==> config.mk <==
export PLATFORM = asap7
export DESIGN_NAME = hazard_forward_ctrl
export DESIGN_NICKNAME = d
export VERILOG_FILES = /design/src/rtl/hazard_forward_ctrl_pkg.sv /design/src/rtl/stage_tag_reg.sv /design/src/rtl/hazard_forward_ctrl.sv
export SDC_FILE = /design/constraint.sdc
export NUM_CORES = 1
export LEC_CHECK = 0
export ABC_AREA = 1
export BUFFER_PORTS_ARGS = -buffer_cell BUFx4_ASAP7_75t_R
export CAP_MARGIN = 20
export CORE_ASPECT_RATIO = 1.2
export CORE_MARGIN = 1.5
export CORE_UTILIZATION = 40
export CORNER = TC
export DETAILED_ROUTE_END_ITERATION = 12
export PLACE_DENSITY = 0.69
export SYNTH_ARGS = -nofsm -noshare
export SYNTH_HDL_FRONTEND = slang
export SYNTH_SLANG_ARGS = --single-unit
==> constraint.sdc <==
# times in ps, capacitances in fF
create_clock -name clk -period 700 [get_ports clk]
set_clock_uncertainty 5 [all_clocks]
set_input_delay 35 -clock clk [delete_from_list [all_inputs] [get_ports clk]]
set_output_delay 35 -clock clk [all_outputs]
set_load 5 [all_outputs]
==> src/rtl/hazard_forward_ctrl_pkg.sv <==
// Shared pipeline constants for the ID/EX hazard and forwarding control.
// Holds the EX operand-mux select encoding and register-address defaults.
package hazard_forward_ctrl_pkg;

    localparam int DEF_ADDR_W = 5;

    localparam logic [DEF_ADDR_W-1:0] REG_ZERO = '0;

    // EX-stage 3:1 operand mux select
    localparam logic [1:0] FWD_REG = 2'b00;
    localparam logic [1:0] FWD_WB  = 2'b01;
    localparam logic [1:0] FWD_MEM = 2'b10;

endpackage

==> src/rtl/stage_tag_reg.sv <==
// One pipeline tag slot {reg_write, mem_read, dst} with bubble insert.
// Ports: clk, reset (sync, high), bubble (load zeros), d (next tag), q (tag).
module stage_tag_reg
    import hazard_forward_ctrl_pkg::*;
#(
    parameter int W = DEF_ADDR_W + 2
) (
    input  logic         clk,
    input  logic         reset,
    input  logic         bubble,
    input  logic [W-1:0] d,
    output logic [W-1:0] q
);

    // An all-zero tag is a NOP: no write, no load, dst = $zero.
    always_ff @(posedge clk) begin
        if (reset || bubble) begin
            q <= '0;
        end else begin
            q <= d;
        end
    end

endmodule

==> src/rtl/hazard_forward_ctrl.sv <==
// ID/EX hazard control: tracks EX/MEM/WB tags, registers forward selects,
// detects load-use stalls and inserts EX bubbles on stall or flush.
// Ports: clk, reset, id_* (ID instruction fields), flush; fwd_a/fwd_b,
// stall, pc_write_en, ifid_write_en, idex_bubble.
module hazard_forward_ctrl
    import hazard_forward_ctrl_pkg::*;
#(
    parameter int ADDR_W     = DEF_ADDR_W,
    parameter int LOAD_STALL = 1
) (
    input  logic              clk,
    input  logic              reset,
    input  logic [ADDR_W-1:0] id_rs,
    input  logic [ADDR_W-1:0] id_rt,
    input  logic              id_use_rs,
    input  logic              id_use_rt,
    input  logic [ADDR_W-1:0] id_dst,
    input  logic              id_reg_write,
    input  logic              id_mem_read,
    input  logic              flush,
    output logic [1:0]        fwd_a,
    output logic [1:0]        fwd_b,
    output logic              stall,
    output logic              pc_write_en,
    output logic              ifid_write_en,
    output logic              idex_bubble
);

    localparam int TW = ADDR_W + 2;
    localparam int RW = TW - 1;
    localparam int MR = TW - 2;

    logic [TW-1:0] id_tag;
    logic [TW-1:0] ex_tag;
    logic [TW-1:0] mem_tag;
    logic [TW-1:0] wb_tag;
    logic [1:0]    cnt;
    logic          ex_rs;
    logic          ex_rt;
    logic          mem_rs;
    logic          mem_rt;
    logic          hazard;
    logic          unused_tags;

    function automatic logic hit(
        input logic [TW-1:0]     t,
        input logic [ADDR_W-1:0] r,
        input logic              used
    );
        return t[RW] && used &&
               (t[ADDR_W-1:0] != ADDR_W'(REG_ZERO)) &&
               (t[ADDR_W-1:0] == r);
    endfunction

    function automatic logic [1:0] pick(
        input logic ex_hit,
        input logic mem_hit
    );
        // the newer producer wins
        if (ex_hit) begin
            return FWD_MEM;
        end else if (mem_hit) begin
            return FWD_WB;
        end
        return FWD_REG;
    endfunction

    assign id_tag = {id_reg_write, id_mem_read, id_dst};

    stage_tag_reg #(.W(TW)) u_ex (
        .clk    (clk),
        .reset  (reset),
        .bubble (idex_bubble),
        .d      (id_tag),
        .q      (ex_tag)
    );

    stage_tag_reg #(.W(TW)) u_mem (
        .clk    (clk),
        .reset  (reset),
        .bubble (1'b0),
        .d      (ex_tag),
        .q      (mem_tag)
    );

    stage_tag_reg #(.W(TW)) u_wb (
        .clk    (clk),
        .reset  (reset),
        .bubble (1'b0),
        .d      (mem_tag),
        .q      (wb_tag)
    );

    // WB is covered by regfile write-before-read, so it is tracked only.
    assign unused_tags = ^{wb_tag, mem_tag[MR]};

    // Matches are evaluated one stage early: EX now becomes MEM when the
    // ID instruction reaches EX, and MEM now becomes WB.
    assign ex_rs  = hit(ex_tag, id_rs, id_use_rs);
    assign ex_rt  = hit(ex_tag, id_rt, id_use_rt);
    assign mem_rs = hit(mem_tag, id_rs, id_use_rs);
    assign mem_rt = hit(mem_tag, id_rt, id_use_rt);

    assign hazard = ex_tag[MR] && (ex_rs || ex_rt);

    // Reset and flush both override any pending stall.
    assign stall = !reset && !flush &&
                   ((hazard && cnt == 2'd0) || cnt != 2'd0);

    assign pc_write_en   = !stall;
    assign ifid_write_en = !stall;
    assign idex_bubble   = stall || flush;

    always_ff @(posedge clk) begin
        if (reset || flush) begin
            cnt <= 2'd0;
        end else if (cnt != 2'd0) begin
            cnt <= cnt - 2'd1;
        end else if (hazard) begin
            cnt <= 2'(LOAD_STALL - 1);
        end
    end

    always_ff @(posedge clk) begin
        if (reset || idex_bubble) begin
            fwd_a <= FWD_REG;
            fwd_b <= FWD_REG;
        end else begin
            fwd_a <= pick(ex_rs, mem_rs);
            fwd_b <= pick(ex_rt, mem_rt);
        end
    end

endmodule

==> Word level (Yosys, flattened, before mapping) <==
Index checks and enable logic that the tools add are counted.
{ "totals": {"register_bits": 20, "inputBits": 22, "out_inout_bits": 8, "wordCells": 59} }
{ "classes": {"add_sub_neg": 1, "eq_ne": 4, "mux": 12, "n_bitwise": 2, "reduce_logical": 33} }
{ "ops": {"columns": ["cell", "count"], "rows": [
  ["$eq 5x5->1", 4],
  ["$logic_and 1x1->1", 16],
  ["$mux 2", 6],
  ["$reduce_bool 5->1", 2],
  ["$mux 1", 6],
  ["$reduce_or 3->1", 2],
  ["$logic_or 1x1->1", 5],
  ["$reduce_bool 2->1", 2],
  ["$reduce_or 2->1", 2],
  ["$logic_not 1->1", 3],
  ["$logic_not 2->1", 1],
  ["$not 1->1", 2],
  ["$sub 2x1->2 const B", 1]
]} }

==> Depth between registers and ports, before layout <==
Gate-level depths: netlist (run 1).
{ "logic_depth": {"depth_word": 13, "mapped_depth": 11} }

==> Hierarchy <==
Synthesis (run 1) repeated with hierarchy kept, for this count alone.
{ "hier_totals": {"cells_unflattened": 158, "area_unflattened_um2": 21.855} }
{ "by_module_without_submodules": {"columns": ["mod", "instances", "cells_per_inst", "area_per_inst_um2", "seq_area_each_um2"], "rows": [
  ["hazard_forward_ctrl", 1, 98, 11.416, 1.750],
  ["stage_tag_reg", 2, 30, 5.220, 2.041]
]} }

==> Worst setup path after synthesis (run 1) <==
OpenSTA, ideal clock, no wires.
{ "synth_path": {"kind": "register -> output", "startpoint": "register u_ex.q[4]", "endpoint": "output pc_write_en", "arrival_ps": 266.6, "required_ps": 660.0, "slack_ps": 393.4, "path_stages_with_launch": 11, "cell_sequence": "DFFHQNx1 -> NOR2x1 -> NOR2x1 -> NAND2x2 -> NOR2x2 -> NAND2x2 -> NAND2x1 -> AOI21x1 -> NOR2x2 -> INVx4 -> BUFx2"} }
{ "synth_via": {"elab_chain_cells": 9} }
{ "synth_rtl": {"columns": ["item", "line_no", "text"], "rows": [
  ["start: declaration", "stage_tag_reg.sv:12", "output logic [W-1:0] q"],
  ["start signal: assignment", "stage_tag_reg.sv:18", "q <= '0;"],
  ["start signal: assignment", "stage_tag_reg.sv:20", "q <= d;"],
  ["$reduce_bool 5->1", "hazard_forward_ctrl.sv:51", "(t[ADDR_W-1:0] != ADDR_W'(REG_ZERO)) &&"],
  ["$logic_and 1x1->1", "hazard_forward_ctrl.sv:50", "return t[RW] && used &&"],
  ["$logic_and 1x1->1", "hazard_forward_ctrl.sv:51", null],
  ["$logic_or 1x1->1 *", "hazard_forward_ctrl.sv:104", "assign hazard = ex_tag[MR] && (ex_rs || ex_rt);"],
  ["$logic_and 1x1->1 *", "hazard_forward_ctrl.sv:104", null],
  ["$logic_and 1x1->1 *", "hazard_forward_ctrl.sv:108", "((hazard && cnt == 2'd0) || cnt != 2'd0);"],
  ["$logic_or 1x1->1 *", "hazard_forward_ctrl.sv:108", null],
  ["$logic_and 1x1->1 *", "hazard_forward_ctrl.sv:107", "assign stall = !reset && !flush &&"],
  ["net stall", "hazard_forward_ctrl.sv:23", "output logic stall,"],
  ["$logic_not 1->1 *", null, null],
  ["end: declaration", "hazard_forward_ctrl.sv:24", "output logic pc_write_en,"]
]} }
The timed path passes the listed nets; every way through them passes the cells marked *.

==> Worst setup path after layout (run 1) <==
{ "layout_path": {"startpoint": "register u_ex.q[4]", "endpoint": "output ifid_write_en"} }
{ "layout_via": {"elab_chain_cells": 9} }
{ "layout_rtl": {"columns": ["item", "line_no", "text"], "rows": [
  ["$reduce_bool 5->1", "hazard_forward_ctrl.sv:51", null],
  ["$logic_and 1x1->1", "hazard_forward_ctrl.sv:50", null],
  ["$logic_and 1x1->1", "hazard_forward_ctrl.sv:51", null],
  ["$logic_or 1x1->1 *", "hazard_forward_ctrl.sv:104", null],
  ["$logic_and 1x1->1 *", "hazard_forward_ctrl.sv:104", null],
  ["$logic_and 1x1->1 *", "hazard_forward_ctrl.sv:108", null],
  ["$logic_or 1x1->1 *", "hazard_forward_ctrl.sv:108", null],
  ["$logic_and 1x1->1 *", "hazard_forward_ctrl.sv:107", null],
  ["$logic_not 1->1 *", "hazard_forward_ctrl.sv:111", "assign ifid_write_en = !stall;"],
  ["end: declaration", "hazard_forward_ctrl.sv:25", "output logic ifid_write_en,"]
]} }
Mark *: on every way between the ends. The rest lies on a longest branch, timed or not.

==> impl_metrics.csv, run 1 <==
group,metric,value,unit
synth,seq_area_frac_synth,31.0,%
clocking,ctsResizeCount,0,
place,dp_slack,398,ps
clocking,clock-sinks,19,
power,p_sw,0.0182,mW
drt,drtIter0Drc,11,
sta,setup_slack,345,ps
clocking,clkTransAtPathRegs,31,ps
layout,drive_above_1_share,51.2,%
global_routing,grtUsageTotal,4.07,%
clocking,postCtsSetupBuffers,0,
sta,setup_viol,0,
setup_path,cp.required,660,ps
sta,rsz0062_at_grt,"no",
synth,synth_top_cells_by_area,"DFFHQNx1 31%, NOR2x2 12%, NOR2x1 8.3%",
synth,synth_fa_ha_area_share,0,%
floorplanning,io_pins,30,
drt,wl_m2,86,µm
drt,top_layer,"M5",
setup_path,startpoint_type,"flip-flop",
setup_path,crit_fanout,6,
synth,yosys_warnings,1,
clocking,cts_made_buffers,3,
power,power_density,2910,nW/µm²
global_routing,grt_max_degree,12,
outcome,status,"completed",
sta,setup_tns,0,ps
drt,wl_per_cell,1.28,µm
power,power.share.clock,23.7,%
clocking,insertion_delay,45,ps
synth,synthCells,132,
sta,slew_headroom,63.1,%
layout,syn_to_final_growth,24.4,%
synth,netlist_area,17.9,µm²
floorplanning,die_x,9.10,µm
power,p_int,0.0465,mW
drt,dr.pass1.iters,2,
layout,layout_commonest_cell,"BUFx4",
hold_path,holdCritPathClass,"in2reg",
sta,maxSlewViolCount,0,
clocking,cts_tree,"done",
drt,drc,0,
synth,synth_simple_gate_area_share,42.0,%
global_routing,grt_pass1_vias,1032,
synth,synth_xor_area_share,12.9,%
layout,final_core_util,52.4,%
place,hpwl,255,µm
drt,postRouteAntennaNets,0,
clocking,h-tree-depth,1,
floorplanning,die_h,10.3,µm
synth,yosysTopAreaCell,"DFFHQNx1",
sta,tightestPinTransition,118,ps
synth,synth_compound_area_share,5.22,%
synth,synth_fp_nets,154,
setup_path,end_kind,"output pin",
sta,fin_crit_sh,50.7,%
synth,ys_types,26,
place,io_buffers,29,
floorplanning,start_util,42.1,%
layout,final_nets,185,
power,vdd_drop_max,540,µV
drt,vias,997,
clocking,cts_max_path_buffers,2,
power,seq_power_share,52.0,%
power,p_leak,18.5,nW
setup_path,arrival,315,ps
power,pwr-share-comb,24.3,%
layout,mostFrequentLayoutCells,"29 x BUFx4, 19 x DFFHQNx1, 18 x INVx1",
synth,synth_top_area_share,31.0,%
drt,viasPerCell,4.66,
synth,synth_comb_area_leader,"simple AND/OR/NAND/NOR gates",
drt,m4_length,17,µm
global_routing,grt_overflow_total,0,
layout,antennaDiodeCount,0,
sta,period_minus_slack,355,ps
floorplanning,core_area,42.5,µm²
floorplanning,fp-row-count,26,
power,switching_share,28.1,%
clocking,ctsHoldBuffers,0,
setup_path,criticalPathCategory,"reg2out",
sta,maxClockFrequency,2820,MHz
global_routing,grt_pass1_wl,474,µm
floorplanning,die-area,94.0,µm²
clocking,root_buffer,"BUFx2",
sta,finalHoldViolCount,0,
drt,wirelength,274,µm
synth,avgSynthCellArea,0.136,µm²
run,drv_cap,0,
place,place_congestion,0.482,
synth,ys_ff_latch,19,
drt,wl_m3,145,µm
cell usage after synthesis:
master    count
AND2x2        6
AND2x4        1
AND3x1        4
AND3x4        1
AND4x1        2
AO22x1        2
AOI21x1       1
BUFx12f       1
BUFx2         2
DFFHQNx1     19
INVx1        18
INVx2         4
INVx4         2
NAND2x1       6
NAND2x2       7
NAND3x1       1
NAND3x2       1
NOR2x1       17
NOR2x2       15
NOR3x1        2
OA21x2        2
OAI21x1       3
OR2x2         1
XNOR2x1       4
XNOR2x2       7
XOR2x2        3
worst max-delay path: stages, from the launching register on:
cell and delay [ps]:
DFFHQNx1 79, NOR2x1 27, NOR2x1 22, NAND2x2 16, NOR2x2 14, NAND2x2 19
NAND2x1 13, AOI21x1 22, NOR2x2 18, INVx4 9, BUFx4 28
per-layer routing:
layer	global-route usage (%)	up-vias
M5	2.88	0
M4	1.49	22
M1	-	443
M2	7.09	491
M7	0	-
M3	8.31	41
M6	0	0
power by group through the flow:
stage	clock network (mW)	logic, mW	registers, mW
after floorplan	0	0.0116	0.0349
after global placement	0	0.0157	0.0351
after detailed placement	0	0.0158	0.0351
after CTS	0.0158	0.0159	0.0337
after global routing	0.0166	0.0164	0.0337
final	0.0154	0.0157	0.0337
registers in the layout, summed over array words and instances (netlist names):
| register | cells |
|---|---|
| cnt | 2 |
| fwd_a | 2 |
| fwd_b | 2 |
| u_ex.q | 7 |
| u_mem.q | 6 |
cell type report:
cell class / count / area [µm²]
clock buffer: 4 / 0.292
tap: 52 / 1.52
inverter: 24 / 1.20
timing repair buffer: 29 / 2.96
fill: 250 / 20.2
sequential: 19 / 5.54
multi-input combinational: 86 / 10.7
metrics by stage:
step | cells | power [mW] | hold WS [ps] | instance area [µm²]
2_1_floorplan | 132 | 0.0465 | 38.5 | 17.9
3_3_place_gp | 210 | 0.0508 | 54.4 | 22.0
3_5_place_dp | 210 | 0.0509 | 55.6 | 22.0
4_1_cts | 214 | 0.0653 | 4.89 | 22.2
5_1_grt | 214 | 0.0668 | 3.32 | 22.2
6_report | 214 | 0.0647 | 6.09 | 22.2
logic make-up after synthesis:
| logic type | after synthesis |
|---|---|
| xor gates and xnor gates | 14 |
| AOI/OAI and AO/OA | 8 |
| buffers and inverters | 27 |
| and+or+nand+nor | 64 |
| DFF | 19 |
path summary, 6_finish.rpt:
path / start / endpoint / slack, ps / depth (start not counted)
setup / recovery: u_ex.q[4] / ifid_write_en / 345 / 10
hold / removal: reset / u_mem.q[3] / 6 / 2
setup reg to reg: u_ex.q[4] / u_ex.q[1] / 424 / 7
hold reg to reg: cnt[0] / cnt[0] / 55 / 1
(Power assumes the default switching activity.)
==> run 2, diff against run 1 <==
==> constraint.sdc (replaced) <==
# times in ps, capacitances in fF
create_clock -name clk -period 350 [get_ports clk]
set_clock_uncertainty 5 [all_clocks]
set_input_delay 17.5 -clock clk [delete_from_list [all_inputs] [get_ports clk]]
set_output_delay 17.5 -clock clk [all_outputs]
set_load 5 [all_outputs]
==> run 2 against run 1 <==
  * Sequential share of layout area is 0.59 points lower
  * Cell count is 3.7% higher
  * Critical endpoint unchanged
  * Combinational power is 110% higher
  * Die area stayed put
  * Routed wire length is 0.36% higher
==> impl_metrics.csv, run 2 (synthesized netlist as in run 1, its figures left out) <==
group,metric,value,unit
floorplanning,fp-row-count,26,
clocking,cts_max_path_buffers,2,
power,p_leak,19.1,nW
clocking,insertion_delay,46,ps
drt,wl_m2,86,µm
floorplanning,die_h,10.3,µm
power,switching_share,28.1,%
global_routing,grt_pass1_wl,473,µm
drt,m4_length,17,µm
clocking,root_buffer,"BUFx2",
power,seq_power_share,51.4,%
sta,maxClockFrequency,2980,MHz
sta,finalHoldViolCount,0,
sta,setup_tns,0,ps
layout,largest_reg_flops,7,
place,hpwl,253,µm
setup_path,criticalPathCategory,"reg2out",
global_routing,grtUsageTotal,4.00,%
setup_path,startpoint_type,"flip-flop",
layout,syn_to_final_growth,27.7,%
setup_path,cpLargestDelayFamily,"simple AND/OR/NAND/NOR gates",
drt,drc,0,
layout,layout_commonest_cell,"BUFx4",
drt,vias,1029,
sta,slew_headroom,62.5,%
setup_path,crit_fanout,4,
setup_path,cp_slowest_stage_delay,78,ps
global_routing,grt_max_degree,12,
drt,wl_m3,148,µm
power,power_density,5740,nW/µm²
drt,top_layer,"M5",
setup_path,arrival,313,ps
drt,wl_per_cell,1.24,µm
drt,viasPerCell,4.64,
power,vdd_drop_max,1330,µV
drt,postRouteAntennaNets,0,
floorplanning,start_util,42.1,%
clocking,cts_tree,"done",
clocking,clkTransAtPathRegs,32,ps
power,power.share.clock,23.5,%
outcome,status,"completed",
floorplanning,io_pins,30,
floorplanning,core_area,42.5,µm²
setup_path,rr_startpoint,"u_ex.q[0]",
sta,maxSlewViolCount,0,
hold_path,min-delay-start,"reset",
global_routing,grt_pass1_vias,1074,
run,drv_cap,0,
power,pwr-share-comb,25.1,%
layout,mostFrequentLayoutCells,"29 x BUFx4, 18 x INVx1, 18 x DFFHQNx1",
setup_path,reg2reg_to,"fwd_b[1]",
floorplanning,die_x,9.10,µm
floorplanning,die-area,94.0,µm²
clocking,postCtsSetupBuffers,0,
sta,rsz0062_at_grt,"no",
setup_path,cp.required,328,ps
hold_path,holdCritPathClass,"in2reg",
clocking,h-tree-depth,1,
sta,period_minus_slack,336,ps
layout,top_regs,"u_ex.q x7, u_mem.q x6",
setup_path,cp.buffers_inverters,3,
power,p_sw,0.0368,mW
layout,drive_above_1_share,54.1,%
setup_path,worstPathCellList,"XNOR2x1 -> NOR2x2 -> INVx2 -> NOR2x2 -> NAND2x2 -> NAND2x1 -> AOI21x1 -> NOR2x2 -> INVx4 -> BUFx4",
sta,fin_crit_sh,95.9,%
place,place_congestion,0.482,
place,io_buffers,29,
drt,drtIter0Drc,18,
drt,dr.pass1.iters,2,
setup_path,cp_slowest_cell,"DFFHQNx1",
hold_path,hold-path-endpoint,"u_mem.q[6]",
hold_path,min_path_cells,3,
sta,tightestPinTransition,120,ps
setup_path,cp_common_cell,"NOR2x2",
global_routing,grt_overflow_total,0,
drt,wirelength,275,µm
layout,antennaDiodeCount,0,
layout,regMostFlops,"u_ex.q",
layout,final_nets,193,
setup_path,rr_worst_depth,7,
clocking,cts_made_buffers,3,
setup_path,r2r_setup_slack,79,ps
clocking,clock-sinks,19,
power,p_int,0.0942,mW
power,total_power,0.131,mW
sta,setup_viol,0,
setup_path,end_kind,"output pin",
==> run 2: cell count changes in the layout (fill, tap and decap cells not counted) <==
cell / change
BUFx2: +8
DFFHQNx1: -1
DFFHQNx2: +1
==> run 2: metrics by stage <==
stage | setup slack [ps] | utilization, % | hold WS (ps) | cells | cell area (µm²)
2_1_floorplan | 60.9 | - | 21.0 | 132 | 17.9
4_1_cts | 10.6 | 53.8 | 3.12 | 222 | 22.8
6_report | 14.2 | 53.8 | 3.85 | 222 | 22.8
3_3_place_gp | 69.6 | 51.7 | 42.4 | 210 | 22.0
3_5_place_dp | 66.8 | 51.7 | 42.8 | 210 | 22.0
5_1_grt | 0.449 | 53.8 | 2.11 | 222 | 22.8
==> run 2: power by group through the flow <==
stage | Clock, mW | Combinational (mW) | Sequential, mW
6_report | 0.0308 | 0.0329 | 0.0674
5_1_grt | 0.0334 | 0.0343 | 0.0675
4_1_cts | 0.0313 | 0.0332 | 0.0674
3_5_place_dp | 0 | 0.0317 | 0.0702
3_3_place_gp | 0 | 0.0314 | 0.0701
2_1_floorplan | 0 | 0.0231 | 0.0699
==> run 2: tightest hold or removal path, stage by stage <==
cell and delay (ps):
BUFx2 13, BUFx4 28, NOR2x1 11
==> run 2: how the worst max path moves through the flow <==
| stage | start | end | slack (ps) | cells past startpoint |
|---|---|---|---|---|
| floorplan | u_ex.q[4] | pc_write_en | 61 | 10 |
| global placement | u_ex.q[0] | ifid_write_en | 70 | 10 |
| detailed placement | u_ex.q[4] | ifid_write_en | 67 | 10 |
| CTS | u_ex.q[4] | ifid_write_en | 11 | 10 |
| global route | u_ex.q[4] | ifid_write_en | 0.4 | 10 |
| finish | u_ex.q[0] | ifid_write_en | 14 | 10 |
==> run 2: area by class of cell <==
cell class / instances / area (µm²)
multi-input cells: 86 / 10.7
repair buffers: 37 / 3.54
fillers: 242 / 19.6
clock buffers: 4 / 0.292
inverters: 24 / 1.20
flip-flops and latches: 19 / 5.55
well taps: 52 / 1.52
==> run 2: repair_timing <==
| item | CTS | global route |
|---|---|---|
| endpoints found under the hold margin | 13 | 0 |
| resized for setup | 0 | 1 |
| hold buffers | 8 | 0 |
| setup endpoints to repair | 0 | 2 |
==> run 2: layer usage <==
| metal | vias to the layer above | track usage, % |
|---|---|---|
| M1 | 459 | - |
| M2 | 513 | 7.04 |
| M3 | 35 | 8.31 |
| M4 | 22 | 1.18 |
| M5 | 0 | 2.83 |
| M6 | 0 | 0 |
| M7 | - | 0 |
==> run 3, diff against run 2 <==
--- a/config.mk
+++ b/config.mk
@@ -13,7 +13,7 @@
 export CORE_UTILIZATION = 40
 export CORNER = TC
 export DETAILED_ROUTE_END_ITERATION = 12
-export PLACE_DENSITY = 0.69
+export PLACE_DENSITY = 0.68
 export SYNTH_ARGS = -nofsm -noshare
 export SYNTH_HDL_FRONTEND = slang
 export SYNTH_SLANG_ARGS = --single-unit
==> run 3 against run 2 <==
  * Die area is the same
  * Clock power is essentially flat
  * Sequential share of layout area fell by 0.062 points
  * Sequential cell count is the same
  * Setup slack better by 2.0 ps
  * Combinational power about the same
  * Global-route usage up 0.079 points
  * Fmax is 0.60% higher
  * Routed wire length rose by 0.73%
  * Cell count is the same
  * Critical endpoint unchanged
==> impl_metrics.csv, run 3 (synthesized netlist as in run 1, its figures left out) <==
group,metric,value,unit
run,drv_cap,0,
floorplanning,io_pins,30,
setup_path,startpoint_type,"flip-flop",
place,io_buffers,29,
layout,layout_commonest_cell,"BUFx4",
clocking,cts_tree,"done",
layout,top_regs,"u_ex.q x7, u_mem.q x6",
layout,seq_area,5.55,µm²
setup_path,cp_slowest_cell,"DFFHQNx1",
global_routing,grt_pass1_vias,1175,
power,vdd_drop_max,1360,µV
power,power_density,5730,nW/µm²
floorplanning,die_x,9.10,µm
outcome,status,"completed",
floorplanning,fp-row-count,26,
sta,setup_viol,0,
setup_path,arrival,311,ps
floorplanning,die_h,10.3,µm
global_routing,grt_max_degree,12,
floorplanning,core_area,42.5,µm²
sta,holdWs,2.78,ps
sta,setup_tns,0,ps
layout,antennaDiodeCount,0,
power,total_power,0.131,mW
sta,maxSlewViolCount,0,
drt,drc,0,
layout,drive_above_1_share,54.7,%
setup_path,worstPathCellList,"XNOR2x1 -> NOR2x2 -> INVx2 -> NOR2x2 -> NAND2x2 -> NAND2x1 -> AOI21x1 -> NOR2x2 -> INVx4 -> BUFx4",
setup_path,end_kind,"output pin",
floorplanning,die-area,94.0,µm²
setup_path,cp_slowest_stage_delay,77,ps
layout,final_nets,193,
place,dp.cells,210,
sta,finalHoldViolCount,0,
global_routing,grtUsageTotal,4.08,%
layout,stdcell_count,222,
drt,wirelength,277,µm
setup_path,crit_fanout,4,
sta,fin_crit_sh,95.4,%
clocking,clkTransAtPathRegs,33,ps
layout,syn_to_final_growth,28.0,%
sta,tightestPinTransition,120,ps
drt,wl_per_cell,1.25,µm
layout,regMostFlops,"u_ex.q",
drt,dr.pass1.iters,2,
hold_path,holdCritPathClass,"in2reg",
clocking,insertion_delay,46,ps
setup_path,cp.required,328,ps
drt,viasPerCell,4.68,
layout,n_fill_cell,223,
sta,period_minus_slack,334,ps
global_routing,grt_overflow_total,0,
clocking,root_buffer,"BUFx2",
setup_path,cp_common_cell,"NOR2x2",
global_routing,grt_pass1_wl,492,µm
sta,maxClockFrequency,3000,MHz
sta,slew_headroom,62.5,%
clocking,h-tree-depth,1,
place,hpwl,257,µm
clocking,cts_made_buffers,3,
layout,largest_reg_flops,7,
drt,vias,1038,
drt,postRouteAntennaNets,0,
layout,mostFrequentLayoutCells,"29 x BUFx4, 18 x INVx1, 18 x DFFHQNx1",
drt,drtIter0Drc,23,
sta,rsz0062_at_grt,"no",
setup_path,criticalPathCategory,"reg2out",
power,p_leak,19.2,nW
clocking,clock-sinks,19,
place,place_congestion,0.475,
clocking,cts_max_path_buffers,2,
floorplanning,start_util,42.1,%
layout,multiInputGateArea,10.8,µm²
==> run 3: cell count changes in the layout (fill, tap and decap cells not counted) <==
| cell | previous run | this run |
|---|---|---|
| NOR2x1 | 17 | 16 |
| NOR2x2 | 15 | 16 |
==> run 3: what timing repair did <==
item / CTS / global route
endpoints found under the hold margin: 13 / 0
setup buffers: 0 / 0
gates resized for setup: 0 / 2
hold buffers: 8 / 0
endpoints found under the setup margin: 0 / 2
==> run 3: area by class of cell <==
cell class / count / area share (%)
Clock buffer: 4 / 1.27
Inverter: 24 / 5.22
Sequential cell: 19 / 24.3
Multi-Input combinational cell: 86 / 47.2
Timing Repair Buffer: 37 / 15.5
Tap cell: 52 / 6.62
==> run 3: worst paths after layout <==
path                   from       endpoint  slack [ps]  cells after the start
hold reg to reg      cnt[0]         cnt[0]          55                      1
setup / recovery  u_ex.q[0]  ifid_write_en          16                     10
setup reg to reg  u_ex.q[4]       fwd_b[1]          77                      7
hold / removal        reset     u_mem.q[3]           3                      3
==> run 3: report_power, final <==
part	internal (mW)	total [mW]	switching, mW
clock network	0.0117	0.0309	0.0192
registers	0.0652	0.0674	0.00213
logic	0.0173	0.0331	0.0157
total	0.0943	0.131	0.0371
==> run 3: stage by stage <==
stage               setup slack, ps  instance area [µm²]  utilization (%)
floorplan                      60.9                 17.9                -
global placement               70.0                 22.0             51.7
detailed placement             68.1                 22.0             51.7
CTS                            12.0                 22.8             53.8
global route                   1.01                 22.9             53.9
finish                         16.2                 22.9             53.9
==> run 3: routing by layer <==
metal,wire (µm),global-route usage [%],vias to the layer above
M7,0,0,-
M2,86,6.62,520
M4,13,1.13,24
M1,-,-,458
M5,27,2.92,0
M6,0,0,0
M3,149,8.96,36
==> run 3: worst max-delay path: cells and delay by family (launching register included) <==
family	cells	cell delay [ps]
DFF	1	77
buffers and inverters	3	49
AOI/OAI and AO/OA	1	22
xor gates and xnor gates	1	35
and+or+nand+nor	5	80
